**src/rtl/rotary_pkg.sv**
```systemverilog
// Shared constants, quadrature state encoding and Gray-order helper
// for the rotary encoder decoder.
package rotary_pkg;

  localparam logic DIR_CW  = 1'b1;
  localparam logic DIR_CCW = 1'b0;

  localparam logic [1:0] DETENT_DEFAULT = 2'b11;
  localparam logic [3:0] BCD_MAX_DIGIT  = 4'd9;

  typedef logic signed [3:0] substep_t;
  localparam substep_t SUBSTEP_THRESHOLD = 4'sd4;

  typedef enum logic [1:0] {
    QD_00 = 2'b00,
    QD_01 = 2'b01,
    QD_10 = 2'b10,
    QD_11 = 2'b11
  } quad_t;

  // Clockwise successor in the sequence 11 -> 10 -> 00 -> 01 -> 11.
  function automatic quad_t cw_next(input quad_t q);
    quad_t r;
    case (q)
      QD_11:   r = QD_10;
      QD_10:   r = QD_00;
      QD_00:   r = QD_01;
      default: r = QD_11;
    endcase
    return r;
  endfunction

endpackage

```
**src/rtl/bcd_digit.sv**
```systemverilog
// One decade digit (0..9) with increment/decrement and wrap-around;
// carry/borrow flag the 9->0 and 0->9 transitions for the next digit.
module bcd_digit
  import rotary_pkg::*;
(
  input  logic       clk_sys,
  input  logic       reset,
  input  logic       inc,
  input  logic       dec,
  output logic [3:0] value,
  output logic       carry,
  output logic       borrow
);

  assign carry  = inc && (value == BCD_MAX_DIGIT);
  assign borrow = dec && !inc && (value == 4'd0);

  always_ff @(posedge clk_sys) begin
    if (reset) begin
      value <= 4'd0;
    end else if (inc) begin
      value <= carry ? 4'd0 : value + 4'd1;
    end else if (dec) begin
      value <= borrow ? BCD_MAX_DIGIT : value - 4'd1;
    end
  end

endmodule

```
**src/rtl/rotary_decoder.sv**
```systemverilog
// Debounced quadrature decoder: per-phase glitch filters feed a
// detent-to-detent step FSM that drives a two-digit BCD position count.
//
// state (prev {A,B}) | meaning
// -------------------+-------------------------------------------
// DETENT (def 11)    | encoder at rest; sub-step count evaluated, cleared
// 10                 | CW phase 1 / CCW phase 3
// 00                 | half-way between detents
// 01                 | CW phase 3 / CCW phase 1
module rotary_decoder
  import rotary_pkg::*;
#(
  parameter int         STABLE_CYCLES = 4,
  parameter logic [1:0] DETENT        = DETENT_DEFAULT
) (
  input  logic       C,
  input  logic       reset,
  input  logic       A,
  input  logic       B,
  output logic       step,
  output logic       dir,
  output logic       err,
  output logic [3:0] bcd_tens,
  output logic [3:0] bcd_ones
);

  localparam logic [7:0] CNT_LAST = 8'(STABLE_CYCLES - 1);

  logic [1:0]      raw;
  logic [1:0]      filt, filt_nxt;
  logic [1:0][7:0] cnt, cnt_nxt;

  quad_t    cur, prev, prev_nxt;
  substep_t sub, sub_nxt, moved;
  logic     step_nxt, dir_nxt, err_nxt;

  logic ones_carry, ones_borrow;
  logic tens_carry_unused, tens_borrow_unused;

  assign raw = {A, B};
  assign cur = quad_t'(filt);

  // The filtered bit flips on the STABLE_CYCLES-th consecutive mismatch.
  always_comb begin
    filt_nxt = filt;
    cnt_nxt  = cnt;
    for (int i = 0; i < 2; i++) begin
      if (raw[i] != filt[i]) begin
        if (cnt[i] == CNT_LAST) begin
          filt_nxt[i] = raw[i];
          cnt_nxt[i]  = 8'd0;
        end else begin
          cnt_nxt[i] = cnt[i] + 8'd1;
        end
      end else begin
        cnt_nxt[i] = 8'd0;
      end
    end
  end

  always_comb begin
    prev_nxt = prev;
    sub_nxt  = sub;
    moved    = sub;
    step_nxt = 1'b0;
    err_nxt  = 1'b0;
    dir_nxt  = dir;
    if (cur != prev) begin
      prev_nxt = cur;
      if ((filt ^ prev) == 2'b11) begin
        err_nxt = 1'b1;
        sub_nxt = '0;
      end else begin
        if (cw_next(prev) == cur) begin
          moved = (sub == SUBSTEP_THRESHOLD) ? sub : substep_t'(sub + 4'sd1);
        end else begin
          moved = (sub == -SUBSTEP_THRESHOLD) ? sub : substep_t'(sub - 4'sd1);
        end
        if (cur == quad_t'(DETENT)) begin
          sub_nxt = '0;
          if (moved == SUBSTEP_THRESHOLD) begin
            step_nxt = 1'b1;
            dir_nxt  = DIR_CW;
          end else if (moved == -SUBSTEP_THRESHOLD) begin
            step_nxt = 1'b1;
            dir_nxt  = DIR_CCW;
          end
        end else begin
          sub_nxt = moved;
        end
      end
    end
  end

  always_ff @(posedge C) begin
    if (reset) begin
      filt <= DETENT;
      cnt  <= '0;
      prev <= quad_t'(DETENT);
      sub  <= '0;
      step <= 1'b0;
      err  <= 1'b0;
      dir  <= 1'b0;
    end else begin
      filt <= filt_nxt;
      cnt  <= cnt_nxt;
      prev <= prev_nxt;
      sub  <= sub_nxt;
      step <= step_nxt;
      err  <= err_nxt;
      dir  <= dir_nxt;
    end
  end

  // Digits advance on the same edge that registers step.
  bcd_digit u_ones (
    .clk_sys (C),
    .reset   (reset),
    .inc     (step_nxt && (dir_nxt == DIR_CW)),
    .dec     (step_nxt && (dir_nxt == DIR_CCW)),
    .value   (bcd_ones),
    .carry   (ones_carry),
    .borrow  (ones_borrow)
  );

  bcd_digit u_tens (
    .clk_sys (C),
    .reset   (reset),
    .inc     (ones_carry),
    .dec     (ones_borrow),
    .value   (bcd_tens),
    .carry   (tens_carry_unused),
    .borrow  (tens_borrow_unused)
  );

endmodule
```
**config.mk**
```make
export PLATFORM = asap7
export DESIGN_NAME = rotary_decoder
export DESIGN_NICKNAME = d
export VERILOG_FILES = /design/src/rtl/rotary_pkg.sv /design/src/rtl/bcd_digit.sv /design/src/rtl/rotary_decoder.sv
export SDC_FILE = /design/constraint.sdc
export NUM_CORES = 1
export LEC_CHECK = 0
export BUFFER_PORTS_ARGS = -buffer_cell BUFx2_ASAP7_75t_R
export CORE_MARGIN = 1
export CORE_UTILIZATION = 65
export CORNER = BC
export CTS_CLUSTER_DIAMETER = 20
export DETAILED_ROUTE_END_ITERATION = 16
export HOLD_SLACK_MARGIN = 3.0
export PLACE_DENSITY = 0.85
export SLEW_MARGIN = 25
export SYNTH_ARGS = -nofsm -noshare
export SYNTH_HDL_FRONTEND = slang
export SYNTH_SLANG_ARGS = --single-unit
```
**constraint.sdc**
```tcl
# times in ps, capacitances in fF
create_clock -name C -period 434 [get_ports C]
set_input_delay 86.8 -clock C [delete_from_list [all_inputs] [get_ports C]]
set_output_delay 86.8 -clock C [all_outputs]
set_load 0.5 [all_outputs]
```
==> impl_metrics.xml, run 1 <==
<?xml version="1.0" encoding="UTF-8"?>
<metrics>
  <group name="setup_path">
    <metric name="start_kind" unit="">flip-flop</metric>
    <metric name="worst_path_largest_cell_delay" unit="ps">68</metric>
    <metric name="reg2reg_to" unit="">u_ones.value[3]$_SDFFE_PP0P_</metric>
    <metric name="crit_type" unit="">flip-flop to flip-flop</metric>
    <metric name="crit_path_max_fanout" unit="">9</metric>
    <metric name="critical_path.cell_chain" unit="">XNOR2x1 -&gt; AND5x2 -&gt; NOR2x2 -&gt; XNOR2x1 -&gt; OR5x1 -&gt; AND4x1 -&gt; AOI221x1</metric>
    <metric name="worst_ep_required_time" unit="ps">460</metric>
    <metric name="crit_arrival" unit="ps">288</metric>
    <metric name="cp_slowest_cell" unit="">DFFHQNx1_ASAP7_75t_R</metric>
    <metric name="setup.worst_path.end_class" unit="">flip-flop</metric>
    <metric name="timing.reg2reg.worst_path_depth" unit="">7</metric>
    <metric name="crit_top_cell" unit="">XNOR2x1_ASAP7_75t_R</metric>
    <metric name="r2r_slack" unit="ps">172</metric>
    <metric name="worstReg2RegStart" unit="">cur[1]$_SDFFE_PP1P_</metric>
  </group>
  <group name="cells_and_area">
    <metric name="antennaDiodeCount" unit="">0</metric>
    <metric name="layout-drive-gt1-share" unit="">0.351</metric>
    <metric name="areaGrowthSynthToFinish" unit="%">7.33</metric>
    <metric name="fillers" unit="">266</metric>
    <metric name="final_nets" unit="">271</metric>
  </group>
  <group name="sta">
    <metric name="rsz0062_at_grt" unit="">no</metric>
    <metric name="min_period_over_period" unit="">0.603</metric>
    <metric name="setup_total_negative_slack" unit="ps">0</metric>
    <metric name="finalHoldViolCount" unit="">0</metric>
    <metric name="setup_viol" unit="">0</metric>
    <metric name="minimum_clock_period" unit="ps">262</metric>
    <metric name="timing_worst_slew_pin_value" unit="ps">84.4</metric>
    <metric name="worst_slack" unit="ps">172</metric>
    <metric name="max_slew_margin" unit="">0.736</metric>
    <metric name="report.final.slew_viol_count" unit="">0</metric>
    <metric name="final.setup_skew" unit="ps">4.19</metric>
    <metric name="max_clock_freq" unit="MHz">3820</metric>
  </group>
  <group name="power_and_ir_drop">
    <metric name="static-leakage-power" unit="nW">24.3</metric>
    <metric name="p_per_area" unit="nW/um^2">7040</metric>
    <metric name="peakVddDrop" unit="V">0.00207</metric>
  </group>
  <group name="min_path">
    <metric name="min_path_cells" unit="">2</metric>
    <metric name="hold_path.startpoint" unit="">cnt[13]$_SDFF_PP0_</metric>
    <metric name="min_path_type" unit="">flip-flop to flip-flop</metric>
    <metric name="worst_hold_path.endpoint" unit="">cnt[13]$_SDFF_PP0_</metric>
  </group>
  <group name="floorplanning">
    <metric name="io-pin-count" unit="">15</metric>
    <metric name="dieArea" unit="sq um">82.9</metric>
    <metric name="floorplan.die.width" unit="microns">9.11</metric>
    <metric name="core_area" unit="sq um">49.7</metric>
    <metric name="die-height" unit="microns">9.11</metric>
    <metric name="std_cell_rows" unit="">26</metric>
    <metric name="start_util" unit="">0.661</metric>
  </group>
  <group name="routing">
    <metric name="wire_per_inst" unit="microns">1.55</metric>
    <metric name="dr.first_iter.drc_count" unit="">50</metric>
    <metric name="detail-route-antenna-nets" unit="">0</metric>
    <metric name="postRouteWirelength" unit="microns">495</metric>
    <metric name="m2_length" unit="microns">189</metric>
    <metric name="m4RoutedLength" unit="microns">34</metric>
    <metric name="route.m3.wl" unit="microns">258</metric>
    <metric name="route.vias.total" unit="">2181</metric>
    <metric name="drc" unit="">0</metric>
    <metric name="first_pass_iters" unit="">2</metric>
    <metric name="route.detailed.vias_per_inst" unit="">6.82</metric>
  </group>
  <group name="placement">
    <metric name="dp_hpwl" unit="microns">371</metric>
    <metric name="globalplace.congestion" unit="">0.524</metric>
    <metric name="io_buffers" unit="">14</metric>
    <metric name="post_place_worst_slack" unit="ps">174</metric>
  </group>
  <group name="grt">
    <metric name="first_pass_grt_wire_length" unit="microns">849</metric>
    <metric name="grt_start_max_net_pins" unit="">14</metric>
    <metric name="vias_in_the_first_global_route" unit="">1986</metric>
    <metric name="global_route.overflow_total" unit="">0</metric>
    <metric name="grt_util_all_layers" unit="">0.0822</metric>
  </group>
  <group name="clocking">
    <metric name="cts-resized-gates" unit="">0</metric>
    <metric name="cts_h_tree_lvls" unit="">2</metric>
    <metric name="clk_root_buffer_cell" unit="">BUFx2_ASAP7_75t_R</metric>
    <metric name="cts_tree" unit="">done</metric>
    <metric name="post_cts.repair.setup_buffers" unit="">0</metric>
    <metric name="insertion_delay_of_the_later_clocked_pin_in_the_worst_skew_pair" unit="ps">40</metric>
    <metric name="cts_made_buffers" unit="">5</metric>
    <metric name="cts_max_path_buffers" unit="">2</metric>
    <metric name="cts.reportedPaths.clkPinSlew" unit="ps">27</metric>
    <metric name="cts-hold-fix-buffers" unit="">0</metric>
    <metric name="cts_sinks" unit="">35</metric>
  </group>
  <group name="synth">
    <metric name="net_count_after_synthesis" unit="">264</metric>
    <metric name="ys_dominant_reg_cell" unit="">DFFHQNx1_ASAP7_75t_R</metric>
    <metric name="post_synth_num_cell_types" unit="">35</metric>
    <metric name="synth-seq-area-share" unit="">0.311</metric>
    <metric name="synth_area_per_cell" unit="sq um">0.126</metric>
    <metric name="synth_cells" unit="">260</metric>
    <metric name="synthesis.yosys.warnings" unit="">1</metric>
    <metric name="synth_most_common_cell" unit="">DFFHQNx1_ASAP7_75t_R</metric>
    <metric name="netlist.top_cell.by_area" unit="">DFFHQNx1_ASAP7_75t_R</metric>
    <metric name="postSynth.asyncResetShare" unit="">0</metric>
    <metric name="synth-seq-cells" unit="">35</metric>
    <metric name="netlist_area" unit="sq um">32.8</metric>
    <metric name="post_synth_main_area_contributors" unit="">DFFHQNx1_ASAP7_75t_R 31%, NAND2x1_ASAP7_75t_R 6.7%, XNOR2x2_ASAP7_75t_R 5.9%, AND3x1_ASAP7_75t_R 5.6%, AND2x2_ASAP7_75t_R 4.5%</metric>
    <metric name="yosys.area.top_type_share" unit="">0.311</metric>
    <metric name="synth_commonest_cells" unit="">35 x DFFHQNx1_ASAP7_75t_R, 25 x NAND2x1_ASAP7_75t_R, 21 x AND3x1_ASAP7_75t_R</metric>
  </group>
  <group name="outcome">
    <metric name="run_status" unit="">finished clean</metric>
  </group>
  <group name="run">
    <metric name="maxCapViolCount" unit="">0</metric>
  </group>
</metrics>
flip-flops by register name, summed over array words and instances (netlist names):
name and flops:
dir 1, u_ones.value 4, cur 2, sub 4, u_tens.value 4, prev 2
step 1, cnt 16, err 1
layout by cell type (no fill, tap or decap), types with 7 or more instances in the layout:
cell type / synthesis / final
OR3x1_ASAP7_75t_R: 16 / 16
BUFx2_ASAP7_75t_R: 11 / 20
XNOR2x2_ASAP7_75t_R: 12 / 12
AO21x1_ASAP7_75t_R: 11 / 11
OR2x2_ASAP7_75t_R: 8 / 8
OA21x2_ASAP7_75t_R: 12 / 12
NAND2x1_ASAP7_75t_R: 25 / 25
XOR2x2_ASAP7_75t_R: 7 / 7
DFFHQNx1_ASAP7_75t_R: 35 / 35
INVx1_ASAP7_75t_R: 18 / 18
AOI21x1_ASAP7_75t_R: 8 / 8
AND3x1_ASAP7_75t_R: 21 / 21
AND2x2_ASAP7_75t_R: 17 / 17
worst max-delay path, delay by kind of cell (launching register included):
family	cells	cell delay, ps
AO/OA/AOI/OAI	1	11
XOR/XNOR	2	57
flip-flops	1	68
AND/OR/NAND/NOR	4	111
cells by family after synthesis:
| group | after synthesis | synth area share |
|---|---|---|
| buffers and inverters | 35 | 0.0671 |
| DFF | 35 | 0.311 |
| AOI/OAI and AO/OA | 54 | 0.187 |
| xor gates and xnor gates | 23 | 0.114 |
| and+or+nand+nor | 113 | 0.321 |
where the power goes:
group	switching (mW)	leakage [nW]	internal [mW]
Combinational	0.00864	17.8	0.00768
Clock	0.0430	0.946	0.0645
Sequential	0.00219	5.60	0.122
Total	0.0538	24.3	0.194
how the worst max path moves through the flow:
stage | startpoint | endpoint | slack, ps | depth (start not counted)
after global placement | cur[1]$_SDFFE_PP1P_ | u_ones.value[1]$_SDFFE_PP0P_ | 178 | 7
after floorplan | cur[0]$_SDFFE_PP1P_ | u_ones.value[1]$_SDFFE_PP0P_ | 202 | 8
after detailed placement | cur[1]$_SDFFE_PP1P_ | u_ones.value[1]$_SDFFE_PP0P_ | 174 | 7
final | cur[1]$_SDFFE_PP1P_ | u_ones.value[3]$_SDFFE_PP0P_ | 172 | 7
after CTS | cur[1]$_SDFFE_PP1P_ | u_ones.value[3]$_SDFFE_PP0P_ | 174 | 7
after global routing | cur[1]$_SDFFE_PP1P_ | u_ones.value[3]$_SDFFE_PP0P_ | 166 | 7
metrics by stage:
stage / utilization / instances / hold WS (ps) / power (mW) / instance area, sq um
after floorplan: - / 260 / 46.2 / 0.144 / 32.8
final: 0.709 / 320 / 49.0 / 0.248 / 35.2
after global routing: 0.709 / 320 / 50.0 / 0.253 / 35.2
after global placement: 0.687 / 312 / 47.4 / 0.145 / 34.1
after detailed placement: 0.687 / 312 / 47.5 / 0.146 / 34.1
after CTS: 0.709 / 320 / 48.6 / 0.249 / 35.2
metal layers:
layer  vias up  part of all wire  global-route usage
M3          97              0.52               0.163
M6           0                 0                   0
M2        1162              0.38               0.181
M1         907                 -                   -
M7           -                 0                   0
M4          15             0.069              0.0267
M5           0             0.024              0.0279
cell type report:
class	count	area, sq um	share of cell area
repair buffers	14	1.02	0.0290
multi-input cells	190	20.4	0.579
clock buffers	8	1.11	0.0315
inverters	21	0.962	0.0273
flip-flops and latches	35	10.2	0.290
well taps	52	1.52	0.0430
Note: power is estimated with default switching activity, not from simulation.
==> inputs of run 2 (changes only) <==
--- a/config.mk
+++ b/config.mk
@@ -5,14 +5,15 @@
 export SDC_FILE = /design/constraint.sdc
 export NUM_CORES = 1
 export LEC_CHECK = 0
+export ABC_AREA = 1
 export BUFFER_PORTS_ARGS = -buffer_cell BUFx2_ASAP7_75t_R
 export CORE_MARGIN = 1
-export CORE_UTILIZATION = 65
+export CORE_UTILIZATION = 55
 export CORNER = BC
 export CTS_CLUSTER_DIAMETER = 20
 export DETAILED_ROUTE_END_ITERATION = 16
 export HOLD_SLACK_MARGIN = 3.0
-export PLACE_DENSITY = 0.85
+export PLACE_DENSITY = 0.77
 export SLEW_MARGIN = 25
 export SYNTH_ARGS = -nofsm -noshare
 export SYNTH_HDL_FRONTEND = slang
==> constraint.sdc (replaced) <==
# times in ps, capacitances in fF
create_clock -name C -period 240 [get_ports C]
set_input_delay 48 -clock C [delete_from_list [all_inputs] [get_ports C]]
set_output_delay 48 -clock C [all_outputs]
set_load 0.5 [all_outputs]
==> impl_metrics.xml, run 2 <==
<?xml version="1.0" encoding="UTF-8"?>
<metrics>
  <group name="synth">
    <metric name="post_synth_main_area_contributors" unit="">DFFHQNx1_ASAP7_75t_R 31%, NOR2x1_ASAP7_75t_R 7.8%, NAND2x1_ASAP7_75t_R 6.4%, AO21x1_ASAP7_75t_R 5.9%, XOR2x2_ASAP7_75t_R 5.9%</metric>
    <metric name="ys_dominant_reg_cell" unit="">DFFHQNx1_ASAP7_75t_R</metric>
    <metric name="synth_area_per_cell" unit="sq um">0.121</metric>
    <metric name="synth-seq-area-share" unit="">0.313</metric>
    <metric name="synth_most_common_cell" unit="">INVx1_ASAP7_75t_R</metric>
    <metric name="synthesis.yosys.warnings" unit="">1</metric>
    <metric name="net_count_after_synthesis" unit="">274</metric>
    <metric name="netlist_area" unit="sq um">32.6</metric>
    <metric name="synth_cells" unit="">270</metric>
    <metric name="synth-seq-cells" unit="">35</metric>
    <metric name="netlist.top_cell.by_area" unit="">DFFHQNx1_ASAP7_75t_R</metric>
    <metric name="postSynth.asyncResetShare" unit="">0</metric>
    <metric name="yosys.area.top_type_share" unit="">0.313</metric>
    <metric name="post_synth_num_cell_types" unit="">29</metric>
    <metric name="synth_commonest_cells" unit="">42 x INVx1_ASAP7_75t_R, 35 x DFFHQNx1_ASAP7_75t_R, 29 x NOR2x1_ASAP7_75t_R</metric>
  </group>
  <group name="setup_path">
    <metric name="crit_arrival" unit="ps">260</metric>
    <metric name="crit_type" unit="">flip-flop to flip-flop</metric>
    <metric name="setup.worst_path.end_class" unit="">flip-flop</metric>
    <metric name="worst_ep_required_time" unit="ps">268</metric>
    <metric name="start_kind" unit="">flip-flop</metric>
    <metric name="crit_path_max_fanout" unit="">5</metric>
  </group>
  <group name="floorplanning">
    <metric name="io-pin-count" unit="">15</metric>
    <metric name="floorplan.die.width" unit="microns">9.70</metric>
    <metric name="start_util" unit="">0.563</metric>
    <metric name="dieArea" unit="sq um">94.1</metric>
    <metric name="std_cell_rows" unit="">28</metric>
    <metric name="core_area" unit="sq um">58.0</metric>
    <metric name="die-height" unit="microns">9.70</metric>
  </group>
  <group name="sta">
    <metric name="timing_worst_slew_pin_value" unit="ps">84.5</metric>
    <metric name="minimum_clock_period" unit="ps">232</metric>
    <metric name="max_slew_margin" unit="">0.736</metric>
    <metric name="setup_viol" unit="">0</metric>
    <metric name="final.setup_skew" unit="ps">3.33</metric>
    <metric name="min_period_over_period" unit="">0.968</metric>
    <metric name="report.final.slew_viol_count" unit="">0</metric>
    <metric name="finalHoldViolCount" unit="">0</metric>
    <metric name="max_clock_freq" unit="MHz">4300</metric>
  </group>
  <group name="grt">
    <metric name="grt_util_all_layers" unit="">0.0631</metric>
    <metric name="global_route.overflow_total" unit="">0</metric>
    <metric name="grt_start_max_net_pins" unit="">13</metric>
    <metric name="first_pass_grt_wire_length" unit="microns">807</metric>
    <metric name="vias_in_the_first_global_route" unit="">1969</metric>
  </group>
  <group name="power_and_ir_drop">
    <metric name="pwr-share-clk" unit="">0.503</metric>
    <metric name="power_frac_comb" unit="">0.049</metric>
    <metric name="cell_internal_pwr" unit="uW">397</metric>
    <metric name="p_total" unit="uW">496</metric>
    <metric name="power.net_switching" unit="uW">99.3</metric>
    <metric name="p_per_area" unit="nW/um^2">13400</metric>
    <metric name="flop_pwr_share" unit="">0.448</metric>
    <metric name="power.share.switching" unit="">0.200</metric>
    <metric name="peakVddDrop" unit="V">0.00367</metric>
    <metric name="static-leakage-power" unit="nW">26.2</metric>
  </group>
  <group name="routing">
    <metric name="detail-route-antenna-nets" unit="">0</metric>
    <metric name="dr.first_iter.drc_count" unit="">10</metric>
    <metric name="m2_length" unit="microns">189</metric>
    <metric name="route.vias.total" unit="">2091</metric>
    <metric name="route.detailed.vias_per_inst" unit="">5.91</metric>
    <metric name="postRouteWirelength" unit="microns">466</metric>
    <metric name="highest_layer" unit="">M5</metric>
    <metric name="route.m3.wl" unit="microns">244</metric>
    <metric name="drc" unit="">0</metric>
    <metric name="first_pass_iters" unit="">2</metric>
    <metric name="wire_per_inst" unit="microns">1.32</metric>
    <metric name="m4RoutedLength" unit="microns">26</metric>
  </group>
  <group name="clocking">
    <metric name="cts_h_tree_lvls" unit="">2</metric>
    <metric name="cts_sinks" unit="">35</metric>
    <metric name="cts_max_path_buffers" unit="">2</metric>
    <metric name="cts.reportedPaths.clkPinSlew" unit="ps">27</metric>
    <metric name="insertion_delay_of_the_later_clocked_pin_in_the_worst_skew_pair" unit="ps">39</metric>
    <metric name="clk_root_buffer_cell" unit="">BUFx2_ASAP7_75t_R</metric>
    <metric name="cts_tree" unit="">done</metric>
    <metric name="cts_made_buffers" unit="">5</metric>
  </group>
  <group name="cells_and_area">
    <metric name="antennaDiodeCount" unit="">0</metric>
    <metric name="layout-drive-gt1-share" unit="">0.302</metric>
    <metric name="number_of_flip_flops_in_the_largest_register" unit="">16</metric>
    <metric name="most-common-layout-cells" unit="">42 x INVx1_ASAP7_75t_R, 34 x DFFHQNx1_ASAP7_75t_R, 29 x NOR2x1_ASAP7_75t_R</metric>
    <metric name="max_flop_register" unit="">cnt</metric>
    <metric name="multi_input_comb_area" unit="sq um">19.6</metric>
    <metric name="seqCellArea" unit="sq um">10.2</metric>
    <metric name="mostFrequentLayoutCell" unit="">INVx1_ASAP7_75t_R</metric>
    <metric name="areaGrowthSynthToFinish" unit="%">13.9</metric>
    <metric name="fillers" unit="">316</metric>
    <metric name="final_nets" unit="">301</metric>
    <metric name="final-instance-count-excl-fill" unit="">354</metric>
  </group>
  <group name="outcome">
    <metric name="run_status" unit="">finished clean</metric>
  </group>
  <group name="placement">
    <metric name="placed_cells" unit="">346</metric>
    <metric name="globalplace.congestion" unit="">0.532</metric>
    <metric name="io_buffers" unit="">14</metric>
    <metric name="dp_hpwl" unit="microns">374</metric>
  </group>
  <group name="run">
    <metric name="maxCapViolCount" unit="">0</metric>
  </group>
  <group name="min_path">
    <metric name="min_path_type" unit="">input pin to flip-flop</metric>
  </group>
</metrics>
-- run 2: cell types whose count changed in the layout (fill, tap and decap cells not counted), moves of 7 or more --
cell                 change
NOR2x1_ASAP7_75t_R      +23
BUFx3_ASAP7_75t_R       +13
INVx1_ASAP7_75t_R       +24
OR3x1_ASAP7_75t_R       -15
OR2x2_ASAP7_75t_R        -8
AO21x1_ASAP7_75t_R      +11
XNOR2x2_ASAP7_75t_R     -12
NOR2x2_ASAP7_75t_R       +7
-- run 2: layout make-up --
type | count | share of cell area
Timing Repair Buffer | 27 | 0.0581
Sequential cell | 35 | 0.275
Inverter | 46 | 0.0558
Clock buffer | 8 | 0.0397
Multi-Input combinational cell | 182 | 0.527
Tap cell | 56 | 0.0440
-- run 2: power groups by stage --
| stage | Sequential, mW | Combinational (mW) | Clock, mW |
|---|---|---|---|
| floorplan | 0.231 | 0.0216 | 0 |
| global placement | 0.231 | 0.0239 | 0 |
| detailed placement | 0.231 | 0.0241 | 0 |
| CTS | 0.222 | 0.0242 | 0.251 |
| global route | 0.223 | 0.0253 | 0.257 |
| finish | 0.222 | 0.0241 | 0.249 |
-- run 2: cells by family after synthesis --
kind of cell	Yosys count	synth area share
AO/OA/AOI/OAI	54	0.172
flip-flops	35	0.313
AND/OR/NAND/NOR	112	0.348
buffers and inverters	53	0.0867
XOR/XNOR	16	0.0805
-- run 2: worst max-delay path, stage by stage, from the launching register on --
cell and delay, ps:
DFFHQNx1_ASAP7_75t_R 53, XOR2x1_ASAP7_75t_R 29, NOR2x2_ASAP7_75t_R 19, NAND2x1_ASAP7_75t_R 11, OAI21x1_ASAP7_75t_R 11, NOR2x2_ASAP7_75t_R 19, NAND3x1_ASAP7_75t_R 22, OAI21x1_ASAP7_75t_R 25
INVx2_ASAP7_75t_R 14, NAND2x1_ASAP7_75t_R 9, AOI21x1_ASAP7_75t_R 8
-- run 2: path summary, 6_finish.rpt --
| kind | from | endpoint | slack [ps] | depth (start not counted) |
|---|---|---|---|---|
| max | prev[0]$_SDFFE_PP1P_ | u_tens.value[2]$_SDFFE_PP0P_ | 8 | 10 |
| min | A | cur[1]$_SDFFE_PP1P_ | 22 | 2 |
| min reg2reg | cnt[7]$_SDFF_PP0_ | cnt[7]$_SDFF_PP0_ | 42 | 1 |
| max reg2reg | prev[0]$_SDFFE_PP1P_ | u_tens.value[2]$_SDFFE_PP0P_ | 8 | 10 |
-- run 2: timing repair --
action	CTS	global route
gates resized for setup	0	1
setup buffers	0	0
hold buffers	0	0
setup endpoints to repair	0	3
-- run 2: per-stage QoR --
step / hold slack (ps) / worst slack (ps) / utilization / setup TNS (ps) / area (sq um)
5_1_grt: 20.7 / -0.686 / 0.641 / -1.05 / 37.1
3_5_place_dp: 40.7 / 6.97 / 0.615 / 0 / 35.6
4_1_cts: 20.8 / 7.21 / 0.640 / 0 / 37.1
2_1_floorplan: 39.3 / 11.1 / - / 0 / 32.6
6_report: 22.2 / 7.65 / 0.641 / 0 / 37.1
3_3_place_gp: 40.5 / 11.5 / 0.615 / 0 / 35.6
-- run 2: layer usage --
layer	vias to the layer above	track usage
M7	-	0
M6	0	0
M5	0	0.0128
M4	10	0.0186
M3	54	0.135
M2	1131	0.137
M1	896	-
==> inputs of run 3 (changes only) <==
--- a/config.mk
+++ b/config.mk
@@ -14,7 +14,8 @@
 export DETAILED_ROUTE_END_ITERATION = 16
 export HOLD_SLACK_MARGIN = 3.0
 export PLACE_DENSITY = 0.77
-export SLEW_MARGIN = 25
+export SETUP_SLACK_MARGIN = 50.0
+export SLEW_MARGIN = 20
 export SYNTH_ARGS = -nofsm -noshare
 export SYNTH_HDL_FRONTEND = slang
 export SYNTH_SLANG_ARGS = --single-unit
==> impl_metrics.xml, run 3 (synthesized netlist as in run 2, its figures left out) <==
<?xml version="1.0" encoding="UTF-8"?>
<metrics>
  <group name="sta">
    <metric name="report.final.slew_viol_count" unit="">0</metric>
    <metric name="max_slew_margin" unit="">0.724</metric>
    <metric name="finalHoldViolCount" unit="">0</metric>
    <metric name="min_period_over_period" unit="">0.954</metric>
    <metric name="setup_viol" unit="">0</metric>
    <metric name="setup_total_negative_slack" unit="ps">0</metric>
    <metric name="timing_worst_slew_pin_value" unit="ps">88.5</metric>
    <metric name="minimum_clock_period" unit="ps">229</metric>
    <metric name="rsz0062_at_grt" unit="">yes</metric>
    <metric name="worst_slack" unit="ps">11.0</metric>
    <metric name="max_clock_freq" unit="MHz">4370</metric>
    <metric name="final.setup_skew" unit="ps">3.52</metric>
  </group>
  <group name="setup_path">
    <metric name="setup.worst_path.end_class" unit="">flip-flop</metric>
    <metric name="crit_type" unit="">flip-flop to flip-flop</metric>
    <metric name="worst_ep_required_time" unit="ps">270</metric>
    <metric name="r2r_slack" unit="ps">11</metric>
    <metric name="path_delay_family" unit="">simple AND/OR/NAND/NOR gates</metric>
    <metric name="crit_path_max_fanout" unit="">4</metric>
    <metric name="crit_arrival" unit="ps">259</metric>
    <metric name="cp_slowest_cell" unit="">DFFHQNx1_ASAP7_75t_R</metric>
    <metric name="timing.critical_path.buf_inv" unit="">1</metric>
    <metric name="crit_top_cell" unit="">OAI21x1_ASAP7_75t_R</metric>
    <metric name="start_kind" unit="">flip-flop</metric>
    <metric name="cp.depth" unit="">10</metric>
    <metric name="reg2reg_to" unit="">u_tens.value[1]$_SDFFE_PP0P_</metric>
    <metric name="worstReg2RegStart" unit="">prev[1]$_SDFFE_PP1P_</metric>
    <metric name="timing.reg2reg.worst_path_depth" unit="">10</metric>
    <metric name="worst_path_largest_cell_delay" unit="ps">51</metric>
    <metric name="critical_path.cell_chain" unit="">XNOR2x1 -&gt; NOR2x2 -&gt; NAND2x1 -&gt; OAI21x1 -&gt; NOR2x2 -&gt; NAND3x2 -&gt; OAI21x1 -&gt; BUFx3 -&gt; OAI21x1 -&gt; AOI21x1</metric>
  </group>
  <group name="clocking">
    <metric name="cts_tree" unit="">done</metric>
    <metric name="cts-hold-fix-buffers" unit="">0</metric>
    <metric name="insertion_delay_of_the_later_clocked_pin_in_the_worst_skew_pair" unit="ps">40</metric>
    <metric name="clk_root_buffer_cell" unit="">BUFx2_ASAP7_75t_R</metric>
    <metric name="cts_h_tree_lvls" unit="">2</metric>
    <metric name="cts_made_buffers" unit="">5</metric>
    <metric name="cts_max_path_buffers" unit="">2</metric>
    <metric name="cts_sinks" unit="">35</metric>
    <metric name="cts.reportedPaths.clkPinSlew" unit="ps">28</metric>
  </group>
  <group name="routing">
    <metric name="wire_per_inst" unit="microns">1.33</metric>
    <metric name="route.vias.total" unit="">2154</metric>
    <metric name="detail-route-antenna-nets" unit="">0</metric>
    <metric name="first_pass_iters" unit="">3</metric>
    <metric name="route.detailed.vias_per_inst" unit="">5.70</metric>
    <metric name="postRouteWirelength" unit="microns">501</metric>
    <metric name="drc" unit="">0</metric>
    <metric name="dr.first_iter.drc_count" unit="">20</metric>
  </group>
  <group name="cells_and_area">
    <metric name="final-instance-count-excl-fill" unit="">378</metric>
    <metric name="mostFrequentLayoutCell" unit="">INVx1_ASAP7_75t_R</metric>
    <metric name="areaGrowthSynthToFinish" unit="%">21.5</metric>
    <metric name="final_nets" unit="">325</metric>
    <metric name="number_of_flip_flops_in_the_largest_register" unit="">16</metric>
    <metric name="layout-drive-gt1-share" unit="">0.376</metric>
    <metric name="max_flop_register" unit="">cnt</metric>
    <metric name="antennaDiodeCount" unit="">0</metric>
    <metric name="fillers" unit="">279</metric>
    <metric name="most-common-layout-cells" unit="">40 x INVx1_ASAP7_75t_R, 34 x BUFx3_ASAP7_75t_R, 32 x DFFHQNx1_ASAP7_75t_R</metric>
  </group>
  <group name="placement">
    <metric name="placed_cells" unit="">345</metric>
    <metric name="dp_hpwl" unit="microns">360</metric>
    <metric name="globalplace.congestion" unit="">0.525</metric>
    <metric name="post_place_worst_slack" unit="ps">6.69</metric>
    <metric name="io_buffers" unit="">14</metric>
  </group>
  <group name="power_and_ir_drop">
    <metric name="p_per_area" unit="nW/um^2">12700</metric>
    <metric name="peakVddDrop" unit="V">0.00461</metric>
    <metric name="static-leakage-power" unit="nW">29.7</metric>
  </group>
  <group name="floorplanning">
    <metric name="core_area" unit="sq um">58.0</metric>
    <metric name="std_cell_rows" unit="">28</metric>
    <metric name="die-height" unit="microns">9.70</metric>
    <metric name="floorplan.die.width" unit="microns">9.70</metric>
    <metric name="dieArea" unit="sq um">94.1</metric>
    <metric name="start_util" unit="">0.563</metric>
    <metric name="io-pin-count" unit="">15</metric>
  </group>
  <group name="grt">
    <metric name="global_route.overflow_total" unit="">0</metric>
    <metric name="vias_in_the_first_global_route" unit="">2031</metric>
    <metric name="grt_util_all_layers" unit="">0.0641</metric>
    <metric name="first_pass_grt_wire_length" unit="microns">811</metric>
    <metric name="grt_start_max_net_pins" unit="">13</metric>
  </group>
  <group name="min_path">
    <metric name="hold_path.startpoint" unit="">A</metric>
    <metric name="min_path_type" unit="">input pin to flip-flop</metric>
    <metric name="worst_hold_path.endpoint" unit="">cur[1]$_SDFFE_PP1P_</metric>
    <metric name="min_path_cells" unit="">2</metric>
  </group>
  <group name="run">
    <metric name="maxCapViolCount" unit="">0</metric>
  </group>
  <group name="outcome">
    <metric name="run_status" unit="">finished clean</metric>
  </group>
</metrics>
[run 3: how the worst max path moves through the flow]
| stage | start | slack (ps) | end |
|---|---|---|---|
| 2_1_floorplan | cur[1]$_SDFFE_PP1P_ | 11 | u_tens.value[0]$_SDFFE_PP0P_ |
| 6_report | prev[1]$_SDFFE_PP1P_ | 11 | u_tens.value[1]$_SDFFE_PP0P_ |
| 4_1_cts | prev[0]$_SDFFE_PP1P_ | 12 | u_tens.value[1]$_SDFFE_PP0P_ |
| 3_3_place_gp | sub[2]$_SDFFE_PP0P_ | 7 | u_ones.value[1]$_SDFFE_PP0P_ |
| 5_1_grt | prev[1]$_SDFFE_PP1P_ | 3 | u_tens.value[1]$_SDFFE_PP0P_ |
| 3_5_place_dp | sub[2]$_SDFFE_PP0P_ | 7 | u_ones.value[1]$_SDFFE_PP0P_ |
[run 3: what timing repair did]
action / CTS / global route
pin swaps: 10 / 18
hold endpoints to repair: 0 / 0
resized for setup: 6 / 5
setup buffers: 11 / 14
endpoints found under the setup margin: 14 / 18
[run 3: metal layers]
layer  global-route usage  up-vias  wire length (microns)
M1                      -      941                      -
M2                  0.145     1150                    204
M3                  0.127       51                    262
M4                 0.0219       12                     23
M5                 0.0176        0                     11
M6                      0        0                      0
M7                      0        -                      0
[run 3: worst register-to-register path, stage by stage, from the launching register on]
cell,delay [ps]
DFFHQNx1_ASAP7_75t_R,51
XNOR2x1_ASAP7_75t_R,23
NOR2x2_ASAP7_75t_R,19
NAND2x1_ASAP7_75t_R,16
OAI21x1_ASAP7_75t_R,16
NOR2x2_ASAP7_75t_R,18
NAND3x2_ASAP7_75t_R,12
OAI21x1_ASAP7_75t_R,22
BUFx3_ASAP7_75t_R,21
OAI21x1_ASAP7_75t_R,8
AOI21x1_ASAP7_75t_R,12
[run 3: final cells by class]
type / count / area (sq um) / share of cell area
flip-flops and latches: 35 / 10.2 / 0.259
inverters: 46 / 2.10 / 0.0530
clock buffers: 8 / 1.47 / 0.0372
well taps: 56 / 1.63 / 0.0412
multi-input cells: 182 / 19.8 / 0.499
repair buffers: 51 / 4.40 / 0.111
[run 3: metrics by stage]
step           hold slack, ps   util  cell area (sq um)  total power [mW]
2_1_floorplan            39.3      -               32.6             0.252
3_3_place_gp             41.1  0.614               35.6             0.255
3_5_place_dp             40.7  0.614               35.6             0.255
4_1_cts                  21.0  0.659               38.2             0.500
5_1_grt                  18.6  0.683               39.6             0.512
6_report                 21.1  0.683               39.6             0.502
[run 3: power by group]
part / internal [mW] / total (mW) / switching, mW
clock: 0.167 / 0.250 / 0.0836
sequential: 0.220 / 0.222 / 0.00181
combinational: 0.0126 / 0.0288 / 0.0163
total: 0.400 / 0.502 / 0.102
